==> config.mk <==
export PLATFORM = asap7
export DESIGN_NAME = noc_vc_alloc_demux_flat
export DESIGN_NICKNAME = d
export VERILOG_FILES = /design/src/rtl/noc_vc_alloc_demux_if.sv /design/src/rtl/noc_vc_alloc_demux.sv /design/src/flat_wrapper.sv
export SDC_FILE = /design/constraint.sdc
export NUM_CORES = 1
export LEC_CHECK = 0
export BUFFER_PORTS_ARGS = -buffer_cell BUFx2_ASAP7_75t_R
export CAP_MARGIN = 30
export CELL_PAD_IN_SITES_DETAIL_PLACEMENT = 1
export CELL_PAD_IN_SITES_GLOBAL_PLACEMENT = 2
export CORE_UTILIZATION = 19
export CORNER = TC
export DETAILED_ROUTE_END_ITERATION = 8
export PLACE_DENSITY = 0.83
export RECOVER_POWER = 25
export SYNTH_ARGS = -nofsm -noshare
export SYNTH_HDL_FRONTEND = slang
export SYNTH_SLANG_ARGS = --single-unit
==> constraint.sdc <==
# times in ps, capacitances in fF
create_clock -name noc_clk -period 440 [get_ports noc_clk]
set_input_delay 44 -clock noc_clk [delete_from_list [all_inputs] [get_ports noc_clk]]
set_output_delay 44 -clock noc_clk [all_outputs]
set_load 3 [all_outputs]
==> src/rtl/noc_vc_alloc_demux_if.sv <==
// ---------------------------------------------------------------------------
// noc_vc_alloc_demux_if
// Signal bundle between a NoC link receiver, the VC allocator/demultiplexer
// and the per-VC input buffers of a router port.
//   receive side : Noc_receive_valid/ready/flit/is_header/is_tail (one link)
//   sender side  : Noc_sender_valid/ready/flit/VCready/is_header/is_tail
//                  (VC_NUM lanes, VC i flit at [i*DATA_WIDTH +: DATA_WIDTH])
//   status       : Noc_vc_grant (one-hot bound VC), Noc_vc_busy, Noc_drop_err
// Modports:
//   slave  - the allocator/demultiplexer itself
//   master - the surrounding environment (link receiver + VC buffers)
// ---------------------------------------------------------------------------
`ifndef Noc_Data_Width
`define Noc_Data_Width 32
`endif

interface noc_vc_alloc_demux_if #(
    parameter int DATA_WIDTH = `Noc_Data_Width,
    parameter int VC_NUM     = 2
);
    logic                         Noc_receive_valid;
    logic                         Noc_receive_ready;
    logic [DATA_WIDTH-1:0]        Noc_receive_flit;
    logic                         Noc_receive_is_header;
    logic                         Noc_receive_is_tail;
    logic [VC_NUM-1:0]            Noc_sender_valid;
    logic [VC_NUM-1:0]            Noc_sender_ready;
    logic [VC_NUM*DATA_WIDTH-1:0] Noc_sender_flit;
    logic [VC_NUM-1:0]            Noc_sender_VCready;
    logic [VC_NUM-1:0]            Noc_sender_is_header;
    logic [VC_NUM-1:0]            Noc_sender_is_tail;
    logic [VC_NUM-1:0]            Noc_vc_grant;
    logic                         Noc_vc_busy;
    logic                         Noc_drop_err;

    modport slave (
        input  Noc_receive_valid, Noc_receive_flit, Noc_receive_is_header,
               Noc_receive_is_tail, Noc_sender_ready, Noc_sender_VCready,
        output Noc_receive_ready, Noc_sender_valid, Noc_sender_flit,
               Noc_sender_is_header, Noc_sender_is_tail, Noc_vc_grant,
               Noc_vc_busy, Noc_drop_err
    );

    modport master (
        output Noc_receive_valid, Noc_receive_flit, Noc_receive_is_header,
               Noc_receive_is_tail, Noc_sender_ready, Noc_sender_VCready,
        input  Noc_receive_ready, Noc_sender_valid, Noc_sender_flit,
               Noc_sender_is_header, Noc_sender_is_tail, Noc_vc_grant,
               Noc_vc_busy, Noc_drop_err
    );
endinterface

==> src/rtl/noc_vc_alloc_demux.sv <==
// ---------------------------------------------------------------------------
// noc_vc_alloc_demux
// Packet-level virtual-channel allocator and demultiplexer for one NoC input
// link. A header waits in ALLOC until a VC reports VCready; the winner is
// chosen round-robin starting at rr_ptr and stays bound until the tail flit
// transfers. While bound, flits and backpressure are steered combinationally
// to/from that VC only. Non-header flits seen while idle are consumed and
// flagged on the sticky Noc_drop_err.
// Ports:
//   noc_clk, noc_rst_n : clock, asynchronous active-low reset
//   bus (slave)        : receive link, per-VC sender lanes and status
//   Noc_timeout        : 1-cycle stall-watchdog pulse (optional build only)
// Optional feature macro: NOC_VC_STALL_TIMEOUT_EN
//   adds a BUSY stall counter and the Noc_timeout output; TIMEOUT_CYCLES is
//   the watchdog limit.
// ---------------------------------------------------------------------------
`ifndef Noc_Data_Width
`define Noc_Data_Width 32
`endif

module noc_vc_alloc_demux #(
    parameter int DATA_WIDTH     = `Noc_Data_Width,
    parameter int VC_NUM         = 2,
    parameter int TIMEOUT_CYCLES = 1024
) (
    input  logic                noc_clk,
    input  logic                noc_rst_n,
    noc_vc_alloc_demux_if.slave bus
`ifdef NOC_VC_STALL_TIMEOUT_EN
    ,
    output logic                Noc_timeout
`endif
);

    localparam int PTR_W = (VC_NUM > 1) ? $clog2(VC_NUM) : 1;
    localparam logic [PTR_W-1:0] LAST_IDX  = PTR_W'(VC_NUM - 1);
    localparam logic [PTR_W:0]   VC_NUM_W  = (PTR_W + 1)'(VC_NUM);

    // Elaboration-time guard on the supported configuration range
    if ((VC_NUM < 2) || (VC_NUM > 8) || (TIMEOUT_CYCLES < 1)) begin : g_cfg_invalid
        $error("noc_vc_alloc_demux: VC_NUM must be 2..8 and TIMEOUT_CYCLES >= 1");
    end

    typedef enum logic [1:0] {
        IDLE  = 2'd0,
        ALLOC = 2'd1,
        BUSY  = 2'd2
    } state_t;

    state_t            state_r, state_nxt_s;
    logic [VC_NUM-1:0] grant_r, grant_nxt_s;
    logic [PTR_W-1:0]  vc_idx_r, vc_idx_nxt_s;
    logic [PTR_W-1:0]  rr_ptr_r, rr_ptr_nxt_s;
    logic              drop_err_r, drop_err_nxt_s;
    logic              found_s;
    logic [PTR_W-1:0]  win_s;
    logic [PTR_W:0]    idx_s;
    logic              xfer_s;

    // Round-robin successor of a VC index, wrapping at VC_NUM-1
    function automatic logic [PTR_W-1:0] wrap_inc(input logic [PTR_W-1:0] p);
        if (p == LAST_IDX) begin
            return {PTR_W{1'b0}};
        end else begin
            return p + {{(PTR_W-1){1'b0}}, 1'b1};
        end
    endfunction

    // Round-robin search of VCready starting at rr_ptr; first ready VC wins
    always_comb begin
        found_s = 1'b0;
        win_s   = {PTR_W{1'b0}};
        idx_s   = {(PTR_W+1){1'b0}};
        for (int i = 0; i < VC_NUM; i++) begin
            idx_s = {1'b0, rr_ptr_r} + (PTR_W + 1)'(i);
            if (idx_s >= VC_NUM_W) begin
                idx_s = idx_s - VC_NUM_W;
            end else begin
                idx_s = idx_s;
            end
            if (!found_s && bus.Noc_sender_VCready[idx_s[PTR_W-1:0]]) begin
                found_s = 1'b1;
                win_s   = idx_s[PTR_W-1:0];
            end else begin
                found_s = found_s;
            end
        end
    end

    // Link-side ready and combinational steering of flits to the bound VC
    always_comb begin
        bus.Noc_receive_ready    = 1'b0;
        bus.Noc_sender_valid     = {VC_NUM{1'b0}};
        bus.Noc_sender_flit      = {(VC_NUM*DATA_WIDTH){1'b0}};
        bus.Noc_sender_is_header = {VC_NUM{1'b0}};
        bus.Noc_sender_is_tail   = {VC_NUM{1'b0}};
        xfer_s                   = 1'b0;
        case (state_r)
            IDLE: begin
                // Stray body flits are swallowed so the link cannot wedge
                bus.Noc_receive_ready = bus.Noc_receive_valid & ~bus.Noc_receive_is_header;
            end
            ALLOC: begin
                bus.Noc_receive_ready = 1'b0;
            end
            BUSY: begin
                bus.Noc_sender_valid[vc_idx_r]     = bus.Noc_receive_valid;
                bus.Noc_sender_flit[vc_idx_r*DATA_WIDTH +: DATA_WIDTH] = bus.Noc_receive_flit;
                bus.Noc_sender_is_header[vc_idx_r] = bus.Noc_receive_is_header;
                bus.Noc_sender_is_tail[vc_idx_r]   = bus.Noc_receive_is_tail;
                bus.Noc_receive_ready              = bus.Noc_sender_ready[vc_idx_r];
                xfer_s = bus.Noc_receive_valid & bus.Noc_sender_ready[vc_idx_r];
            end
            default: begin
                bus.Noc_receive_ready = 1'b0;
            end
        endcase
    end

    // Next-state logic for the allocation FSM and its binding registers
    always_comb begin
        state_nxt_s    = state_r;
        grant_nxt_s    = grant_r;
        vc_idx_nxt_s   = vc_idx_r;
        rr_ptr_nxt_s   = rr_ptr_r;
        drop_err_nxt_s = drop_err_r;
        case (state_r)
            IDLE: begin
                if (bus.Noc_receive_valid) begin
                    if (bus.Noc_receive_is_header) begin
                        state_nxt_s = ALLOC;
                    end else begin
                        drop_err_nxt_s = 1'b1;
                    end
                end else begin
                    state_nxt_s = IDLE;
                end
            end
            ALLOC: begin
                if (found_s) begin
                    state_nxt_s  = BUSY;
                    vc_idx_nxt_s = win_s;
                    grant_nxt_s  = {{(VC_NUM-1){1'b0}}, 1'b1} << win_s;
                end else begin
                    state_nxt_s = ALLOC;
                end
            end
            BUSY: begin
                // Only the tail releases the binding; a stray header is just data
                if (xfer_s && bus.Noc_receive_is_tail) begin
                    state_nxt_s  = IDLE;
                    grant_nxt_s  = {VC_NUM{1'b0}};
                    rr_ptr_nxt_s = wrap_inc(vc_idx_r);
                end else begin
                    state_nxt_s = BUSY;
                end
            end
            default: begin
                state_nxt_s = IDLE;
                grant_nxt_s = {VC_NUM{1'b0}};
            end
        endcase
    end

    // FSM state, binding and sticky error registers
    always_ff @(posedge noc_clk or negedge noc_rst_n) begin
        if (!noc_rst_n) begin
            state_r    <= IDLE;
            grant_r    <= {VC_NUM{1'b0}};
            vc_idx_r   <= {PTR_W{1'b0}};
            rr_ptr_r   <= {PTR_W{1'b0}};
            drop_err_r <= 1'b0;
        end else begin
            state_r    <= state_nxt_s;
            grant_r    <= grant_nxt_s;
            vc_idx_r   <= vc_idx_nxt_s;
            rr_ptr_r   <= rr_ptr_nxt_s;
            drop_err_r <= drop_err_nxt_s;
        end
    end

    assign bus.Noc_vc_grant = grant_r;
    assign bus.Noc_vc_busy  = (state_r == BUSY);
    assign bus.Noc_drop_err = drop_err_r;

`ifdef NOC_VC_STALL_TIMEOUT_EN
    localparam int CNT_W = $clog2(TIMEOUT_CYCLES + 1);
    localparam logic [CNT_W-1:0] TO_LIMIT = CNT_W'(TIMEOUT_CYCLES);
    localparam logic [CNT_W-1:0] TO_PRE   = CNT_W'(TIMEOUT_CYCLES - 1);

    logic [CNT_W-1:0] stall_cnt_r;
    logic             timeout_r;

    // Stall watchdog: counts BUSY cycles without a transfer, saturates at the limit
    always_ff @(posedge noc_clk or negedge noc_rst_n) begin
        if (!noc_rst_n) begin
            stall_cnt_r <= {CNT_W{1'b0}};
            timeout_r   <= 1'b0;
        end else if ((state_r == BUSY) && !xfer_s) begin
            if (stall_cnt_r != TO_LIMIT) begin
                stall_cnt_r <= stall_cnt_r + {{(CNT_W-1){1'b0}}, 1'b1};
            end else begin
                stall_cnt_r <= stall_cnt_r;
            end
            // Pulse coincides with the counter first reaching the limit
            timeout_r <= (stall_cnt_r == TO_PRE);
        end else begin
            stall_cnt_r <= {CNT_W{1'b0}};
            timeout_r   <= 1'b0;
        end
    end

    assign Noc_timeout = timeout_r;
`endif

endmodule

==> src/flat_wrapper.sv <==
// flat-port wrapper written by rule: the top's interface ports become plain ports
module noc_vc_alloc_demux_flat 
#(
    parameter int DATA_WIDTH     = `Noc_Data_Width,
    parameter int VC_NUM         = 2,
    parameter int TIMEOUT_CYCLES = 1024
)
  (noc_clk, noc_rst_n, bus_Noc_receive_valid, bus_Noc_receive_flit, bus_Noc_receive_is_header, bus_Noc_receive_is_tail, bus_Noc_sender_ready, bus_Noc_sender_VCready, bus_Noc_receive_ready, bus_Noc_sender_valid, bus_Noc_sender_flit, bus_Noc_sender_is_header, bus_Noc_sender_is_tail, bus_Noc_vc_grant, bus_Noc_vc_busy, bus_Noc_drop_err);
  noc_vc_alloc_demux_if #(.DATA_WIDTH(DATA_WIDTH), .VC_NUM(VC_NUM)) bus_i ();
  input  logic noc_clk;
  input  logic noc_rst_n;
  input wire logic [$bits(bus_i.Noc_receive_valid)-1:0] bus_Noc_receive_valid;
  input wire logic [$bits(bus_i.Noc_receive_flit)-1:0] bus_Noc_receive_flit;
  input wire logic [$bits(bus_i.Noc_receive_is_header)-1:0] bus_Noc_receive_is_header;
  input wire logic [$bits(bus_i.Noc_receive_is_tail)-1:0] bus_Noc_receive_is_tail;
  input wire logic [$bits(bus_i.Noc_sender_ready)-1:0] bus_Noc_sender_ready;
  input wire logic [$bits(bus_i.Noc_sender_VCready)-1:0] bus_Noc_sender_VCready;
  output wire logic [$bits(bus_i.Noc_receive_ready)-1:0] bus_Noc_receive_ready;
  output wire logic [$bits(bus_i.Noc_sender_valid)-1:0] bus_Noc_sender_valid;
  output wire logic [$bits(bus_i.Noc_sender_flit)-1:0] bus_Noc_sender_flit;
  output wire logic [$bits(bus_i.Noc_sender_is_header)-1:0] bus_Noc_sender_is_header;
  output wire logic [$bits(bus_i.Noc_sender_is_tail)-1:0] bus_Noc_sender_is_tail;
  output wire logic [$bits(bus_i.Noc_vc_grant)-1:0] bus_Noc_vc_grant;
  output wire logic [$bits(bus_i.Noc_vc_busy)-1:0] bus_Noc_vc_busy;
  output wire logic [$bits(bus_i.Noc_drop_err)-1:0] bus_Noc_drop_err;
  assign bus_i.Noc_receive_valid = bus_Noc_receive_valid;
  assign bus_i.Noc_receive_flit = bus_Noc_receive_flit;
  assign bus_i.Noc_receive_is_header = bus_Noc_receive_is_header;
  assign bus_i.Noc_receive_is_tail = bus_Noc_receive_is_tail;
  assign bus_i.Noc_sender_ready = bus_Noc_sender_ready;
  assign bus_i.Noc_sender_VCready = bus_Noc_sender_VCready;
  assign bus_Noc_receive_ready = bus_i.Noc_receive_ready;
  assign bus_Noc_sender_valid = bus_i.Noc_sender_valid;
  assign bus_Noc_sender_flit = bus_i.Noc_sender_flit;
  assign bus_Noc_sender_is_header = bus_i.Noc_sender_is_header;
  assign bus_Noc_sender_is_tail = bus_i.Noc_sender_is_tail;
  assign bus_Noc_vc_grant = bus_i.Noc_vc_grant;
  assign bus_Noc_vc_busy = bus_i.Noc_vc_busy;
  assign bus_Noc_drop_err = bus_i.Noc_drop_err;
  noc_vc_alloc_demux #(.DATA_WIDTH(DATA_WIDTH), .VC_NUM(VC_NUM), .TIMEOUT_CYCLES(TIMEOUT_CYCLES)) u_core (.noc_clk(noc_clk), .noc_rst_n(noc_rst_n), .bus(bus_i));
endmodule
==> asap7_excerpts/config.mk <==
# Excerpt of asap7/config.mk
# The design's config.mk overrides what is set with ?=.
export DONT_USE_CELLS          = *x1p*_ASAP7* *xp*_ASAP7*
export DONT_USE_CELLS          += SDF* ICG*
export IO_PLACER_H             ?= M4
export IO_PLACER_V             ?= M5
export PLACE_DENSITY ?= 0.60
export MIN_ROUTING_LAYER       ?= M2
export MIN_CLK_ROUTING_LAYER   ?= M4
export MAX_ROUTING_LAYER       ?= M7
==> asap7_excerpts/tech.lef <==
# Excerpt of asap7/lef/asap7_tech_1x_201209.lef
LAYER M1
  TYPE ROUTING ;
  DIRECTION VERTICAL ;
  PITCH 0.036 ;
  WIDTH 0.018 ;
END M1
LAYER M2
  TYPE ROUTING ;
  DIRECTION HORIZONTAL ;
  WIDTH 0.018 ;
  PITCH 0.045 0.036 ;
END M2
LAYER M3
  TYPE ROUTING ;
  DIRECTION VERTICAL ;
  PITCH 0.036 ;
  WIDTH 0.018 ;
END M3
LAYER M4
  TYPE ROUTING ;
  DIRECTION HORIZONTAL ;
  PITCH 0.048 ;
  WIDTH 0.024 ;
END M4
LAYER M5
  TYPE ROUTING ;
  DIRECTION VERTICAL ;
  PITCH 0.048 ;
  WIDTH 0.024 ;
END M5
LAYER M6
  TYPE ROUTING ;
  DIRECTION HORIZONTAL ;
  PITCH 0.064 ;
  WIDTH 0.032 ;
END M6
LAYER M7
  TYPE ROUTING ;
  DIRECTION VERTICAL ;
  PITCH 0.064 ;
  WIDTH 0.032 ;
  TYPE ROUTING ;
  DIRECTION VERTICAL ;
END M7
# Excerpt of asap7/lef/asap7sc7p5t_28_R_1x_220121a.lef
SITE asap7sc7p5t
  CLASS CORE ;
  SIZE 0.054 BY 0.270 ;
END asap7sc7p5t
==> asap7_excerpts/setRC.tcl <==
# Excerpt of asap7/setRC.tcl
# kohm/um and fF/um, for estimates until the routed wires are extracted.
set_layer_rc -layer M2 -resistance 4.62311E-02 -capacitance 1.84542E-01
set_layer_rc -layer M3 -resistance 3.63251E-02 -capacitance 1.53955E-01
set_layer_rc -layer M4 -resistance 2.03083E-02 -capacitance 1.89434E-01
set_layer_rc -layer M5 -resistance 1.93005E-02 -capacitance 1.71593E-01
set_layer_rc -layer M6 -resistance 1.18619E-02 -capacitance 1.76146E-01
set_layer_rc -layer M7 -resistance 1.25311E-02 -capacitance 1.47030E-01
set_wire_rc -signal -resistance 3.23151E-02 -capacitance 1.73323E-01
set_wire_rc -clock -resistance 5.13971E-02 -capacitance 1.44549E-01
==> asap7_excerpts/cells.lib <==
/* Excerpt of the cell library that the flow read, with its values unchanged. It holds, for a
   selection of cell families, the type with the most total area after synthesis of run 1. It also
   covers part of the worst setup path after layout of run 1. Some of that path's arcs have their
   delay table, in full. Further tables are examples, with their first few index points only. Units
   and nominal conditions, the same in each file, are given once. Other cells, attributes and tables
   are omitted. */
/* asap7/lib/NLDM/asap7sc7p5t_AO_RVT_TT_nldm_211120.lib.gz */
library (asap7sc7p5t_AO_RVT_TT_nldm_211120) {
  delay_model : table_lookup;
  capacitive_load_unit (1,ff);
  leakage_power_unit : "1pW";
  time_unit : "1ps";
  voltage_unit : "1V";
  nom_temperature : 25;
  nom_voltage : 0.7;
  operating_conditions (PVT_0P7V_25C) {
    process : 1;
    temperature : 25;
    voltage : 0.7;
  }
  cell (AO21x1_ASAP7_75t_R) {
    area : 0.08748;
    leakage_power () {
      value : 121.333;
    }
    pin (Y) {
      direction : output;
      function : "(A1 * A2) + (B)";
    }
    pin (A1) {
      direction : input;
      capacitance : 0.556025;
      rise_capacitance : 0.556025;
      fall_capacitance : 0.547479;
    }
    pin (A2) {
      direction : input;
      capacitance : 0.57002;
      rise_capacitance : 0.57002;
      fall_capacitance : 0.56961;
    }
    pin (B) {
      direction : input;
      capacitance : 0.570737;
      rise_capacitance : 0.56451;
      fall_capacitance : 0.570737;
    }
  }
}
/* asap7/lib/NLDM/asap7sc7p5t_INVBUF_RVT_TT_nldm_220122.lib.gz */
library (asap7sc7p5t_INVBUF_RVT_TT_nldm_211120) {
  lu_table_template (delay_template_7x7_x1) {
    variable_1 : input_net_transition;
    variable_2 : total_output_net_capacitance;
  }
  cell (BUFx6f_ASAP7_75t_R) {
    area : 0.1458;
    leakage_power () {
      value : 409.272;
    }
    pin (Y) {
      direction : output;
      function : "A";
    }
    pin (A) {
      direction : input;
      capacitance : 1.20287;
      rise_capacitance : 1.20169;
      fall_capacitance : 1.20287;
    }
  }
  cell (INVx4_ASAP7_75t_R) {
    area : 0.08748;
    pin (Y) {
      direction : output;
      function : "!A";
      timing () {
        related_pin : "A";
        timing_sense : negative_unate;
        timing_type : combinational;
        cell_fall (delay_template_7x7_x1) {
          index_1 ("5, 10, 20, 40, 80, 160, 320");
          index_2 ("2.88, 5.76, 11.52, 23.04, 46.08, 92.16, 184.32");
          values ( \
            "5.77387, 8.1719, 12.8876, 22.3056, 41.0858, 78.6737, 153.832", \
            "7.3937, 9.92727, 14.6436, 24.0479, 42.7903, 80.4096, 155.504", \
            "9.68742, 13.0611, 18.2537, 27.7135, 46.4989, 84.037, 159.265", \
            "12.6876, 17.405, 24.3913, 34.9901, 53.5655, 91.2315, 166.59", \
            "16.5167, 23.0462, 32.7445, 46.9008, 68.0923, 105.41, 180.271", \
            "21.3209, 30.2569, 43.6063, 62.9161, 92.1205, 134.655, 209.699", \
            "26.8802, 39.1896, 57.7266, 84.6504, 124.323, 182.389, 268.219" \
          );
        }
      }
    }
    pin (A) {
      direction : input;
      capacitance : 2.33645;
      rise_capacitance : 2.3361;
      fall_capacitance : 2.33645;
    }
  }
}
/* asap7/lib/NLDM/asap7sc7p5t_SEQ_RVT_TT_nldm_220123.lib */
library (asap7sc7p5t_SEQ_RVT_TT_nldm_220123) {
  lu_table_template (delay_template_7x7) {
    variable_1 : input_net_transition;
    variable_2 : total_output_net_capacitance;
  }
  cell (DFFASRHQNx1_ASAP7_75t_R) {
    area : 0.37908;
    leakage_power () {
      value : 288.555;
    }
    pin (QN) {
      direction : output;
      function : "IQN";
      timing () {
        related_pin : "CLK";
        timing_sense : non_unate;
        timing_type : rising_edge;
        cell_rise (delay_template_7x7) {
          index_1 ("5, 10, 20, 40, 80, 160, 320");
          index_2 ("0.72, 1.44, 2.88, 5.76, 11.52, 23.04, 46.08");
          values ( \
            "51.286, 56.4726, 65.0016, 79.1087, 103.387, 149.391, 240.437", \
            "53.0107, 58.1956, 66.7304, 80.8384, 105.117, 151.12, 242.151", \
            "56.3661, 61.5683, 70.0939, 84.197, 108.496, 154.343, 245.679", \
            "61.9452, 67.1315, 75.668, 89.7751, 114.05, 160.054, 251.087", \
            "69.8395, 75.034, 83.5705, 97.6775, 121.97, 167.944, 259.157", \
            "80.5917, 85.7686, 94.3048, 108.414, 132.658, 178.637, 269.669", \
            "94.6007, 99.7828, 108.309, 122.414, 146.703, 192.672, 283.54" \
          );
        }
      }
    }
    pin (CLK) {
      direction : input;
      capacitance : 0.462899;
      rise_capacitance : 0.462899;
      fall_capacitance : 0.461096;
    }
    pin (D) {
      direction : input;
      capacitance : 0.561679;
      rise_capacitance : 0.561679;
      fall_capacitance : 0.558755;
    }
    pin (RESETN) {
      direction : input;
      capacitance : 0.73979;
      rise_capacitance : 0.73979;
      fall_capacitance : 0.737324;
    }
    pin (SETN) {
      direction : input;
      capacitance : 1.07945;
      rise_capacitance : 1.07724;
      fall_capacitance : 1.07945;
    }
    ff (IQN,IQNN) {
      clear : "!SETN";
      clocked_on : "CLK";
      next_state : "!D";
      preset : "!RESETN";
    }
  }
}
/* asap7/lib/NLDM/asap7sc7p5t_SIMPLE_RVT_TT_nldm_211120.lib.gz */
library (asap7sc7p5t_SIMPLE_RVT_TT_nldm_211120) {
  power_lut_template (power_template_7x7_x1) {
    variable_1 : input_transition_time;
    variable_2 : total_output_net_capacitance;
  }
  cell (AND3x1_ASAP7_75t_R) {
    area : 0.08748;
    leakage_power () {
      value : 100.76;
    }
    pin (Y) {
      direction : output;
      function : "(A * B * C)";
      internal_power () {
        related_pin : "C";
        rise_power (power_template_7x7_x1) {
          index_1 ("5, 10");
          index_2 ("0.72, 1.44");
          values ( \
            "0.0961498, 0.100344", \
            "0.092988, 0.09699" \
          );
        }
      }
    }
    pin (A) {
      direction : input;
      capacitance : 0.589755;
      rise_capacitance : 0.589102;
      fall_capacitance : 0.589755;
    }
    pin (B) {
      direction : input;
      capacitance : 0.553015;
      rise_capacitance : 0.553015;
      fall_capacitance : 0.541101;
    }
    pin (C) {
      direction : input;
      capacitance : 0.55229;
      rise_capacitance : 0.55229;
      fall_capacitance : 0.539277;
    }
  }
}
# Use of the excerpt's cells after synthesis of run 1
[synth_cell_usage] cell_type="AND3x1" n=65 total_area_um2=5.686
[synth_cell_usage] cell_type="DFFASRHQNx1" n=7 total_area_um2=2.654
[synth_cell_usage] cell_type="BUFx6f" n=8 total_area_um2=1.166
[synth_cell_usage] cell_type="AO21x1" n=6 total_area_um2=0.525
[synth_cell_usage] cell_type="INVx4" n=1 total_area_um2=0.087
[synth_cell_usage] cell_type="other types (17)" n=41 total_area_um2=3.587
[synth_cell_usage] cell_type="total" n=128 total_area_um2=13.705

# Worst setup path after layout of run 1, arc by arc
# Extracted parasitics: loads include the wires, and delays are computed at the effective capacitance, not at the whole load.
[layout_path_start] path_kind="register to output" launch_clk_at_ps=36.0
[layout_arcs] cell_type="DFFASRHQNx1" pins="CLK -> QN" edge_in_out="rise -> rise" input_wire_delay_ps=0.0 in_slew_ps=14.2 fanout=18 load_cap_fF=14.70 cell_delay_ps=117.9 out_arrival_ps=153.9
[layout_arcs] cell_type="INVx4" pins="A -> Y" edge_in_out="rise -> fall" input_wire_delay_ps=0.7 in_slew_ps=144.9 fanout=37 load_cap_fF=27.61 cell_delay_ps=63.8 out_arrival_ps=218.3
[layout_arcs] cell_type="AO21x2" pins="A1 -> Y" edge_in_out="fall -> fall" input_wire_delay_ps=4.4 in_slew_ps=84.7 fanout=3 load_cap_fF=2.30 cell_delay_ps=47.5 out_arrival_ps=270.2
[layout_arcs] cell_type="AO21x1" pins="A2 -> Y" edge_in_out="fall -> fall" input_wire_delay_ps=0.1 in_slew_ps=16.4 fanout=1 load_cap_fF=0.64 cell_delay_ps=21.9 out_arrival_ps=292.3
[layout_arcs] cell_type="BUFx2" pins="A -> Y" edge_in_out="fall -> fall" input_wire_delay_ps=0.1 in_slew_ps=11.6 fanout=1 load_cap_fF=3.17 cell_delay_ps=24.2 out_arrival_ps=316.5
[layout_path_end] arrival_time_ps=316.8 required_ps=396.0 setup_slack_ps=79.2

==> reports/qor.csv, run 1 <==
stage;metric;value;unit
floorplan;initial_utilization;19.4;%
finish;syn_to_final_growth;66.6;%
finish;fin_nets;281;
synth;synth_top_area_share;41.5;%
synth;synthTopCellsByCount;65 x AND3x1, 8 x BUFx6f, 7 x BUFx2, 7 x DFFASRHQNx1, 7 x INVx1;
synth;synth_top_flop_cell;DFFASRHQNx1;
placed_design;portBuffers;115;
setup_path;cp-start-kind;flip-flop;
floorplan;core.rowCount;31;
setup_path;critPathKind;flip-flop to output pin;
cts;post_cts.repair.setup_buffers;0;
finish;final_core_util;32.4;%
synth;syn_area;13.7;sq um
floorplan;design.die.area;110;sq um
finish;n_antenna_cell;0;
detailed_routing;wl_per_cell;1.75;microns
power_and_ir_drop;power.total;257;uW
setup_path;reg2reg_to;u_core.bus.Noc_vc_grant[0]$_DFFE_PN0P_;
setup_path;r2r_start;u_core.vc_idx_r$_DFFE_PN0P_;
global_routing;grt_max_degree;76;
sta;timing.fmax;2770;MHz
job;max-cap-violations;0;
outcome;status;completed;
detailed_routing;drc_errors;0;
detailed_routing;drtPass1Iterations;2;
placed_design;hpwl;425;microns
synth;seq_area_frac_synth;19.4;%
setup_path;cp_max_fo;37;
finish;layout-drive-gt1-share;57.7;%
setup_path;crit_arrival;317;ps
synth;yosys_warnings;1;
cts;root_buffer;BUFx2;
setup_path;cp-end-kind;output pin;
sta;final.setup_skew;2.41;ps
detailed_routing;ant_nets;0;
detailed_routing;wl_m2;203;microns
sta;min_period;361;ps
detailed_routing;wl_m4;81;microns
placed_design;gp_congestion;0.522;
synth;synth_most_common_cell;AND3x1;
setup_path;ff2ff_setup_slack;137;ps
detailed_routing;m3_length;206;microns
detailed_routing;avgViaCountPerCell;5.60;
floorplan;core_area;70.5;sq um
sta;slew_viol_final;0;
detailed_routing;drt-initial-drc-count;55;
floorplan;io_pins;116;
placed_design;dp_worst_setup_slack;116;ps
power_and_ir_drop;vdd_drop_max;0.00233;V
cts;postCtsHoldBufs;0;
cts;clk_pin_slew_worst_paths;16;ps
synth;synthArstFlopShare;100;%
cts;htree_levels;1;
synth;ys_types;22;
detailed_routing;wl;527;microns
global_routing;track_usage;5.47;%
setup_path;worst_r2r_path_depth;4;
cts;clock_latency;37;ps
global_routing;grt_pass1_vias;1606;
floorplan;fp.dieH;10.5;microns
sta;post-route-period-util;82.0;%
sta;hold_viol_final;0;
sta;setup_viol;0;
floorplan;fp.dieW;10.5;microns
hold_path;min_path_type;primary input to asynchronous set/reset pin;
global_routing;grt_pass1_wl;802;microns
synth;ys_ff_latch;7;
sta;worst_slack;79.2;ps
synth;synth_area_leaders;AND3x1 41%, DFFASRHQNx1 19%, BUFx6f 8.5%;
sta;max-slew-margin-rel;54.6;%
cts;post_cts_resized;0;
synth;synth_cells;128;
cts;cts_buffer_depth;2;
sta;rsz0062_at_grt;no;
detailed_routing;vias;1687;
sta;finalSetupTns;0;ps
global_routing;grt_overflow;0;
power_and_ir_drop;power.density;11300;mW/mm^2
synth;avgSynthCellArea;0.107;sq um
setup_path;worstPathRequired;396;ps
synth;yosysTopAreaCell;AND3x1;
cts;cts_buffers;3;
sta;worstMarginPinSlew;145;ps
power_and_ir_drop;p_leak;0.0213;uW
cts;cts_tree;built;
cts;clock_sinks;7;
[critical path, cell delays in order (launching register included)]
cell	delay (ps)
DFFASRHQNx1	118
INVx4	64
AO21x2	47
AO21x1	22
BUFx2	24
[layer usage]
layer  track usage, %  part of all wire [%]
M2               12.3                    39
M3               9.37                    39
M4               3.20                    15
M5               2.10                   6.8
M6                  0                     0
M7                  0                     0
[worst max path at each step]
stage / start / endpoint / slack [ps] / cells after the start
2_1_floorplan: u_core.state_r[1]$_DFFE_PN0P_ / bus_Noc_sender_flit[15] / 205 / 5
5_1_grt: u_core.vc_idx_r$_DFFE_PN0P_ / bus_Noc_receive_ready / 63 / 4
4_1_cts: u_core.vc_idx_r$_DFFE_PN0P_ / bus_Noc_receive_ready / 74 / 4
6_report: u_core.vc_idx_r$_DFFE_PN0P_ / bus_Noc_receive_ready / 79 / 4
3_3_place_gp: u_core.vc_idx_r$_DFFE_PN0P_ / bus_Noc_receive_ready / 118 / 4
3_5_place_dp: u_core.vc_idx_r$_DFFE_PN0P_ / bus_Noc_receive_ready / 116 / 4
[through the flow]
stage                     hold slack [ps]  std cells  instance area, sq um
after floorplan                      22.8        134                  14.0
after global placement               43.4        296                  22.5
after detailed placement             43.4        296                  22.5
after CTS                            1.30        300                  22.8
after global routing                 15.3        301                  22.8
final                                16.3        301                  22.8
[logic make-up after synthesis]
logic type	count (synthesis)	synth area share, %
compound gates	15	11.3
flops	7	19.4
simple gates	80	52.6
other cells	1	0.319
buf+inv	25	16.5
[where the power goes]
part	internal, uW	switching (uW)	total (uW)
sequential	26.5	13.6	40.1
combinational	79.6	122	201
clock	9.14	6.78	15.9
[registers in the layout (all words and copies together), names as in the netlist]
| signal | count |
|---|---|
| u_core.rr_ptr_r | 1 |
| u_core.state_r | 2 |
| u_core.bus.Noc_drop_err | 1 |
| u_core.vc_idx_r | 1 |
| u_core.bus.Noc_vc_grant | 2 |
[cell usage in the layout, fill, tap and decap left out, drive strengths merged]
cell         n
OR2          1
OA211        2
DFFASRHQN    7
AND3        71
TIEHI        7
AND2         2
BUF        121
AND4         2
INV          9
OAI21        3
OA21         1
AO21         7
AO32         2
OR3          2
NAND2        2
[final cells by class]
cell class	count	area, sq um
tap	62	1.81
sequential	7	2.65
timing repair buffer	117	8.53
fill	490	47.7
multi-input combinational	95	8.75
clock buffer	4	0.292
tie	7	0.306
inverter	9	0.496
Note: power is estimated with default switching activity, not from simulation.
==> inputs of run 2 (changes only) <==
--- a/config.mk
+++ b/config.mk
@@ -9,10 +9,10 @@
 export CAP_MARGIN = 30
 export CELL_PAD_IN_SITES_DETAIL_PLACEMENT = 1
 export CELL_PAD_IN_SITES_GLOBAL_PLACEMENT = 2
-export CORE_UTILIZATION = 19
+export CORE_UTILIZATION = 18
 export CORNER = TC
 export DETAILED_ROUTE_END_ITERATION = 8
-export PLACE_DENSITY = 0.83
+export PLACE_DENSITY = 0.79
 export RECOVER_POWER = 25
 export SYNTH_ARGS = -nofsm -noshare
 export SYNTH_HDL_FRONTEND = slang
==> constraint.sdc (replaced) <==
# times in ps, capacitances in fF
create_clock -name noc_clk -period 350 [get_ports noc_clk]
set_input_delay 35 -clock noc_clk [delete_from_list [all_inputs] [get_ports noc_clk]]
set_output_delay 35 -clock noc_clk [all_outputs]
set_load 3 [all_outputs]
==> run 2 against run 1 <==
Non-clock buffer count up 2. Total power up 27%. Sequential power up 2%. Register-to-register slack worse by 50 ps. Critical path depth unchanged. Critical endpoint is now bus_Noc_sender_flit[24]. Sequential share of layout area down 0.081 points. Hold slack worse by 9.7 ps. Clock power up 32%.
==> reports/qor.csv, run 2 (synthesized netlist as in run 1, its figures left out) <==
stage;metric;value;unit
outcome;status;completed;
global_routing;grt_pass1_wl;814;microns
placed_design;placed_cell_area;22.7;sq um
cts;clk_pin_slew_worst_paths;16;ps
finish;fin_area;23.0;sq um
detailed_routing;drc_errors;0;
finish;fillers;523;
setup_path;critical_path.top_delay_family;simple AND/OR/NAND/NOR gates;
power_and_ir_drop;vdd_drop_max;0.00262;V
finish;final_common_cell;BUFx2;
floorplan;fp.dieH;10.7;microns
finish;fin_nets;283;
finish;n_antenna_cell;0;
sta;finalSetupTns;0;ps
detailed_routing;ant_nets;0;
setup_path;cp_max_fo;75;
cts;htree_levels;1;
setup_path;worst_r2r_path_depth;5;
detailed_routing;drtPass1Iterations;2;
sta;post-route-period-util;93.4;%
floorplan;initial_utilization;18.2;%
detailed_routing;avgViaCountPerCell;5.61;
setup_path;reg2reg_to;u_core.bus.Noc_vc_grant[1]$_DFFE_PN0P_;
detailed_routing;vias;1712;
setup_path;cp-start-kind;flip-flop;
floorplan;io_pins;116;
sta;slew_viol_final;0;
floorplan;core.rowCount;32;
placed_design;portBuffers;115;
finish;multi_input_area;8.75;sq um
sta;final.setup_skew;1.89;ps
cts;root_buffer;BUFx2;
floorplan;fp.dieW;10.7;microns
setup_path;ff2ff_setup_slack;87;ps
cts;cts_buffers;3;
detailed_routing;wl_per_cell;1.79;microns
global_routing;track_usage;5.50;%
cts;clock_sinks;7;
cts;cts_buffer_depth;2;
finish;final_cells;305;
hold_path;min_path_type;primary input to asynchronous set/reset pin;
global_routing;grt_overflow;0;
power_and_ir_drop;p_leak;0.0214;uW
finish;seq_area;2.65;sq um
setup_path;r2r_start;u_core.vc_idx_r$_DFFE_PN0P_;
setup_path;critPathKind;flip-flop to output pin;
sta;timing.fmax;3060;MHz
sta;rsz0062_at_grt;no;
job;max-cap-violations;0;
global_routing;grt_pass1_vias;1685;
sta;setup_viol;0;
cts;clock_latency;38;ps
sta;max-slew-margin-rel;55.8;%
finish;layout-drive-gt1-share;57.7;%
setup_path;cp_num_buf_inv;2;
setup_path;slowest_delay;74;ps
setup_path;worstPathRequired;315;ps
global_routing;grt_max_degree;76;
setup_path;crit_slowest_cell;DFFASRHQNx1;
cts;post_cts.repair.setup_buffers;0;
floorplan;core_area;75.1;sq um
floorplan;design.die.area;115;sq um
sta;fin_hold_ws;6.64;ps
sta;worstMarginPinSlew;142;ps
finish;final_cell_mix;122 x BUFx2, 65 x AND3x1, 8 x INVx1, 7 x DFFASRHQNx1, 7 x TIEHIx1;
placed_design;hpwl;435;microns
detailed_routing;wl;545;microns
finish;syn_to_final_growth;67.8;%
placed_design;gp_congestion;0.520;
detailed_routing;drt-initial-drc-count;19;
sta;min_period;327;ps
cts;cts_tree;built;
setup_path;crit_arrival;292;ps
setup_path;cp_cell_sequence;INVx1 -> AND2x4 -> AND3x2 -> BUFx2;
sta;hold_viol_final;0;
power_and_ir_drop;power.density;14200;mW/mm^2
placed_design;placedCellCount;300;
setup_path;cp-end-kind;output pin;
## run 2: cell count changes in the layout (fill, tap and decap cells not counted), sizes merged
cell,previous run,this run
BUF,121,123
## run 2: report_power, final
| group | leakage (uW) | total, uW | internal [uW] | switching [uW] |
|---|---|---|---|---|
| Combinational | 0.0199 | 265 | 102 | 163 |
| Clock | 0.000273 | 21.0 | 11.5 | 9.51 |
| Sequential | 0.00120 | 41.1 | 33.2 | 7.86 |
| Total | 0.0214 | 327 | 147 | 181 |
## run 2: per-layer routing
layer | share of wire [%] | track usage, % | vias to the layer above | routed length [microns]
M1 | - | - | 674 | -
M2 | 36 | 11.4 | 834 | 198
M3 | 40 | 9.84 | 140 | 216
M4 | 14 | 3.25 | 64 | 77
M5 | 9.5 | 2.74 | 0 | 52
M6 | 0 | 0 | 0 | 0
M7 | 0 | 0 | - | 0
## run 2: what timing repair did
| item | in CTS | in global routing |
|---|---|---|
| gates resized for setup | 0 | 0 |
| hold buffers | 1 | 0 |
| endpoints found under the hold margin | 7 | 0 |
## run 2: area by class of cell
| type | count | share of cell area (%) |
|---|---|---|
| Inverter | 9 | 1.90 |
| Tap cell | 64 | 8.12 |
| Tie cell | 7 | 1.33 |
| Sequential cell | 7 | 11.5 |
| Clock buffer | 4 | 1.27 |
| Timing Repair Buffer | 119 | 37.8 |
| Multi-Input combinational cell | 95 | 38.0 |
## run 2: worst max-delay path by stage
| stage | from | end | slack, ps | cells past startpoint |
|---|---|---|---|---|
| floorplan | u_core.state_r[1]$_DFFE_PN0P_ | bus_Noc_sender_flit[15] | 124 | 5 |
| global placement | u_core.state_r[1]$_DFFE_PN0P_ | bus_Noc_sender_flit[35] | 82 | 4 |
| detailed placement | u_core.state_r[1]$_DFFE_PN0P_ | bus_Noc_sender_flit[34] | 78 | 4 |
| CTS | u_core.state_r[1]$_DFFE_PN0P_ | bus_Noc_sender_flit[34] | 34 | 4 |
| global route | u_core.state_r[1]$_DFFE_PN0P_ | bus_Noc_sender_flit[24] | 12 | 4 |
| finish | u_core.state_r[1]$_DFFE_PN0P_ | bus_Noc_sender_flit[24] | 23 | 4 |
## run 2: through the flow
step                      util (%)  worst slack [ps]  power, uW
after floorplan                  -               124        263
after detailed placement      30.2              77.7        312
after global routing          30.6              11.5        344
after CTS                     30.7              33.7        333
final                         30.6              23.3        327
after global placement        30.2              81.9        311
## run 2: worst register-to-register path, stage by stage (launching register included)
cell and delay [ps]:
DFFASRHQNx1 74, BUFx2 52, AND2x2 37, AO21x2 29, NAND2x1 23, AO32x1 30
==> inputs of run 3 (changes only) <==
--- a/config.mk
+++ b/config.mk
@@ -7,7 +7,7 @@
 export LEC_CHECK = 0
 export BUFFER_PORTS_ARGS = -buffer_cell BUFx2_ASAP7_75t_R
 export CAP_MARGIN = 30
-export CELL_PAD_IN_SITES_DETAIL_PLACEMENT = 1
+export CELL_PAD_IN_SITES_DETAIL_PLACEMENT = 2
 export CELL_PAD_IN_SITES_GLOBAL_PLACEMENT = 2
 export CORE_UTILIZATION = 18
 export CORNER = TC
==> run 3 against run 2 <==
Flip-flop and latch count unchanged. Worst setup slack improved by 2.8 ps. Clock power about the same.
==> reports/qor.csv, run 3 (synthesized netlist as in run 1, its figures left out) <==
stage;metric;value;unit
power_and_ir_drop;combinationalPowerShare;81.2;%
power_and_ir_drop;power.density;14300;mW/mm^2
setup_path;cp_max_fo;75;
cts;clock_latency;38;ps
power_and_ir_drop;clkPwrFrac;6.3;%
sta;timing.fmax;3090;MHz
global_routing;grt_pass1_vias;1791;
cts;clk_pin_slew_worst_paths;16;ps
cts;post_cts_resized;0;
detailed_routing;drtPass1Iterations;4;
setup_path;worst_r2r_path_depth;5;
setup_path;reg2reg_to;u_core.bus.Noc_vc_grant[1]$_DFFE_PN0P_;
placed_design;hpwl;474;microns
finish;final_cell_mix;122 x BUFx2, 65 x AND3x1, 8 x INVx1, 7 x DFFASRHQNx1, 7 x TIEHIx1;
floorplan;io_pins;116;
floorplan;fp.dieW;10.7;microns
outcome;status;completed;
setup_path;cp-end-kind;output pin;
detailed_routing;avgViaCountPerCell;5.71;
setup_path;crit_end;bus_Noc_sender_flit[24];
sta;min_period;324;ps
detailed_routing;drc_errors;0;
finish;n_antenna_cell;0;
setup_path;r2r_start;u_core.vc_idx_r$_DFFE_PN0P_;
sta;finalSetupTns;0;ps
placed_design;placedCellCount;300;
sta;post-route-period-util;92.6;%
power_and_ir_drop;netSwitchingPower;181;uW
finish;final_common_cell;BUFx2;
setup_path;cp-start-kind;flip-flop;
job;max-cap-violations;0;
sta;final.setup_skew;1.57;ps
sta;hold_viol_final;0;
cts;cts_tree;built;
cts;clock_sinks;7;
detailed_routing;wl_per_cell;1.93;microns
power_and_ir_drop;swShare;55.2;%
finish;final_cells;305;
power_and_ir_drop;internal_power;147;uW
placed_design;gp_congestion;0.520;
sta;setup_viol;0;
setup_path;critPathKind;flip-flop to output pin;
power_and_ir_drop;vdd_drop_max;0.00292;V
setup_path;crit_arrival;289;ps
setup_path;ff2ff_setup_slack;86;ps
setup_path;worstPathRequired;315;ps
cts;root_buffer;BUFx2;
finish;fin_nets;283;
setup_path;cp-startpoint;u_core.state_r[1]$_DFFE_PN0P_;
floorplan;initial_utilization;18.2;%
floorplan;core_area;75.1;sq um
finish;syn_to_final_growth;67.8;%
detailed_routing;wl;590;microns
placed_design;portBuffers;115;
floorplan;core.rowCount;32;
global_routing;grt_max_degree;76;
global_routing;grt_overflow;0;
sta;max-slew-margin-rel;54.0;%
power_and_ir_drop;p_leak;0.0214;uW
sta;fin_hold_ws;6.48;ps
global_routing;grt_pass1_wl;870;microns
sta;worstMarginPinSlew;147;ps
hold_path;min_path_type;primary input to asynchronous set/reset pin;
floorplan;design.die.area;115;sq um
finish;fin_area;23.0;sq um
detailed_routing;drt-initial-drc-count;21;
power_and_ir_drop;seq_power_share;12.4;%
placed_design;placed_cell_area;22.7;sq um
sta;rsz0062_at_grt;no;
detailed_routing;ant_nets;0;
cts;cts_buffers;3;
detailed_routing;vias;1741;
cts;htree_levels;1;
sta;slew_viol_final;0;
finish;layout-drive-gt1-share;57.7;%
global_routing;track_usage;5.93;%
floorplan;fp.dieH;10.7;microns
cts;cts_buffer_depth;2;
-- run 3: cell counts in the layout (fill, tap and decap cells not counted) --
No cell type changed its count.
-- run 3: cell type report --
cell class                      instances  area, sq um
Timing Repair Buffer                  119         8.69
Multi-Input combinational cell         95         8.75
Sequential cell                         7         2.65
Clock buffer                            4        0.292
Inverter                                9        0.437
Tie cell                                7        0.306
Tap cell                               64         1.87
Fill cell                             514         52.1
-- run 3: repair_timing --
action                    CTS  global route
setup buffers               0             0
hold buffers                1             0
hold endpoints to repair    7             0
-- run 3: critical path, cell delays in order (launching register included) --
cell	delay (ps)
DFFASRHQNx1	73
INVx1	26
AND2x4	61
AND3x2	43
BUFx2	24
-- run 3: worst min-delay path by stage --
stage / from / end / slack (ps) / cells past startpoint
detailed placement: noc_rst_n / u_core.bus.Noc_drop_err$_DFFE_PN0P_ / 35 / 1
global placement: noc_rst_n / u_core.bus.Noc_drop_err$_DFFE_PN0P_ / 34 / 1
global route: noc_rst_n / u_core.bus.Noc_drop_err$_DFFE_PN0P_ / 6 / 2
floorplan: noc_rst_n / u_core.bus.Noc_drop_err$_DFFE_PN0P_ / 14 / 0
CTS: noc_rst_n / u_core.bus.Noc_drop_err$_DFFE_PN0P_ / 7 / 2
finish: noc_rst_n / u_core.bus.Noc_drop_err$_DFFE_PN0P_ / 6 / 2
-- run 3: metal layers --
layer	wire length (microns)	track usage [%]	part of all wire [%]	vias up
M1	-	-	-	674
M2	207	11.6	35	864
M3	246	11.4	42	140
M4	80	3.68	14	63
M5	55	2.51	9.3	0
M6	0	0	0	0
M7	0	0	0	-
-- run 3: through the flow --
stage                     utilization (%)  power, uW  setup slack (ps)
after floorplan                         -        263               124
after global placement               30.2        311              81.9
after detailed placement             30.2        314              77.7
after CTS                            30.7        335              34.6
after global routing                 30.6        344              13.7
final                                30.6        328              26.1
-- run 3: power by group through the flow --
stage / Combinational, uW / Clock (uW) / Sequential (uW)
after floorplan: 224 / 0 / 39.1
after global placement: 270 / 0 / 41.4
after detailed placement: 272 / 0 / 41.6
after CTS: 272 / 21.1 / 41.2
after global routing: 281 / 21.8 / 41.8
final: 266 / 20.7 / 40.8
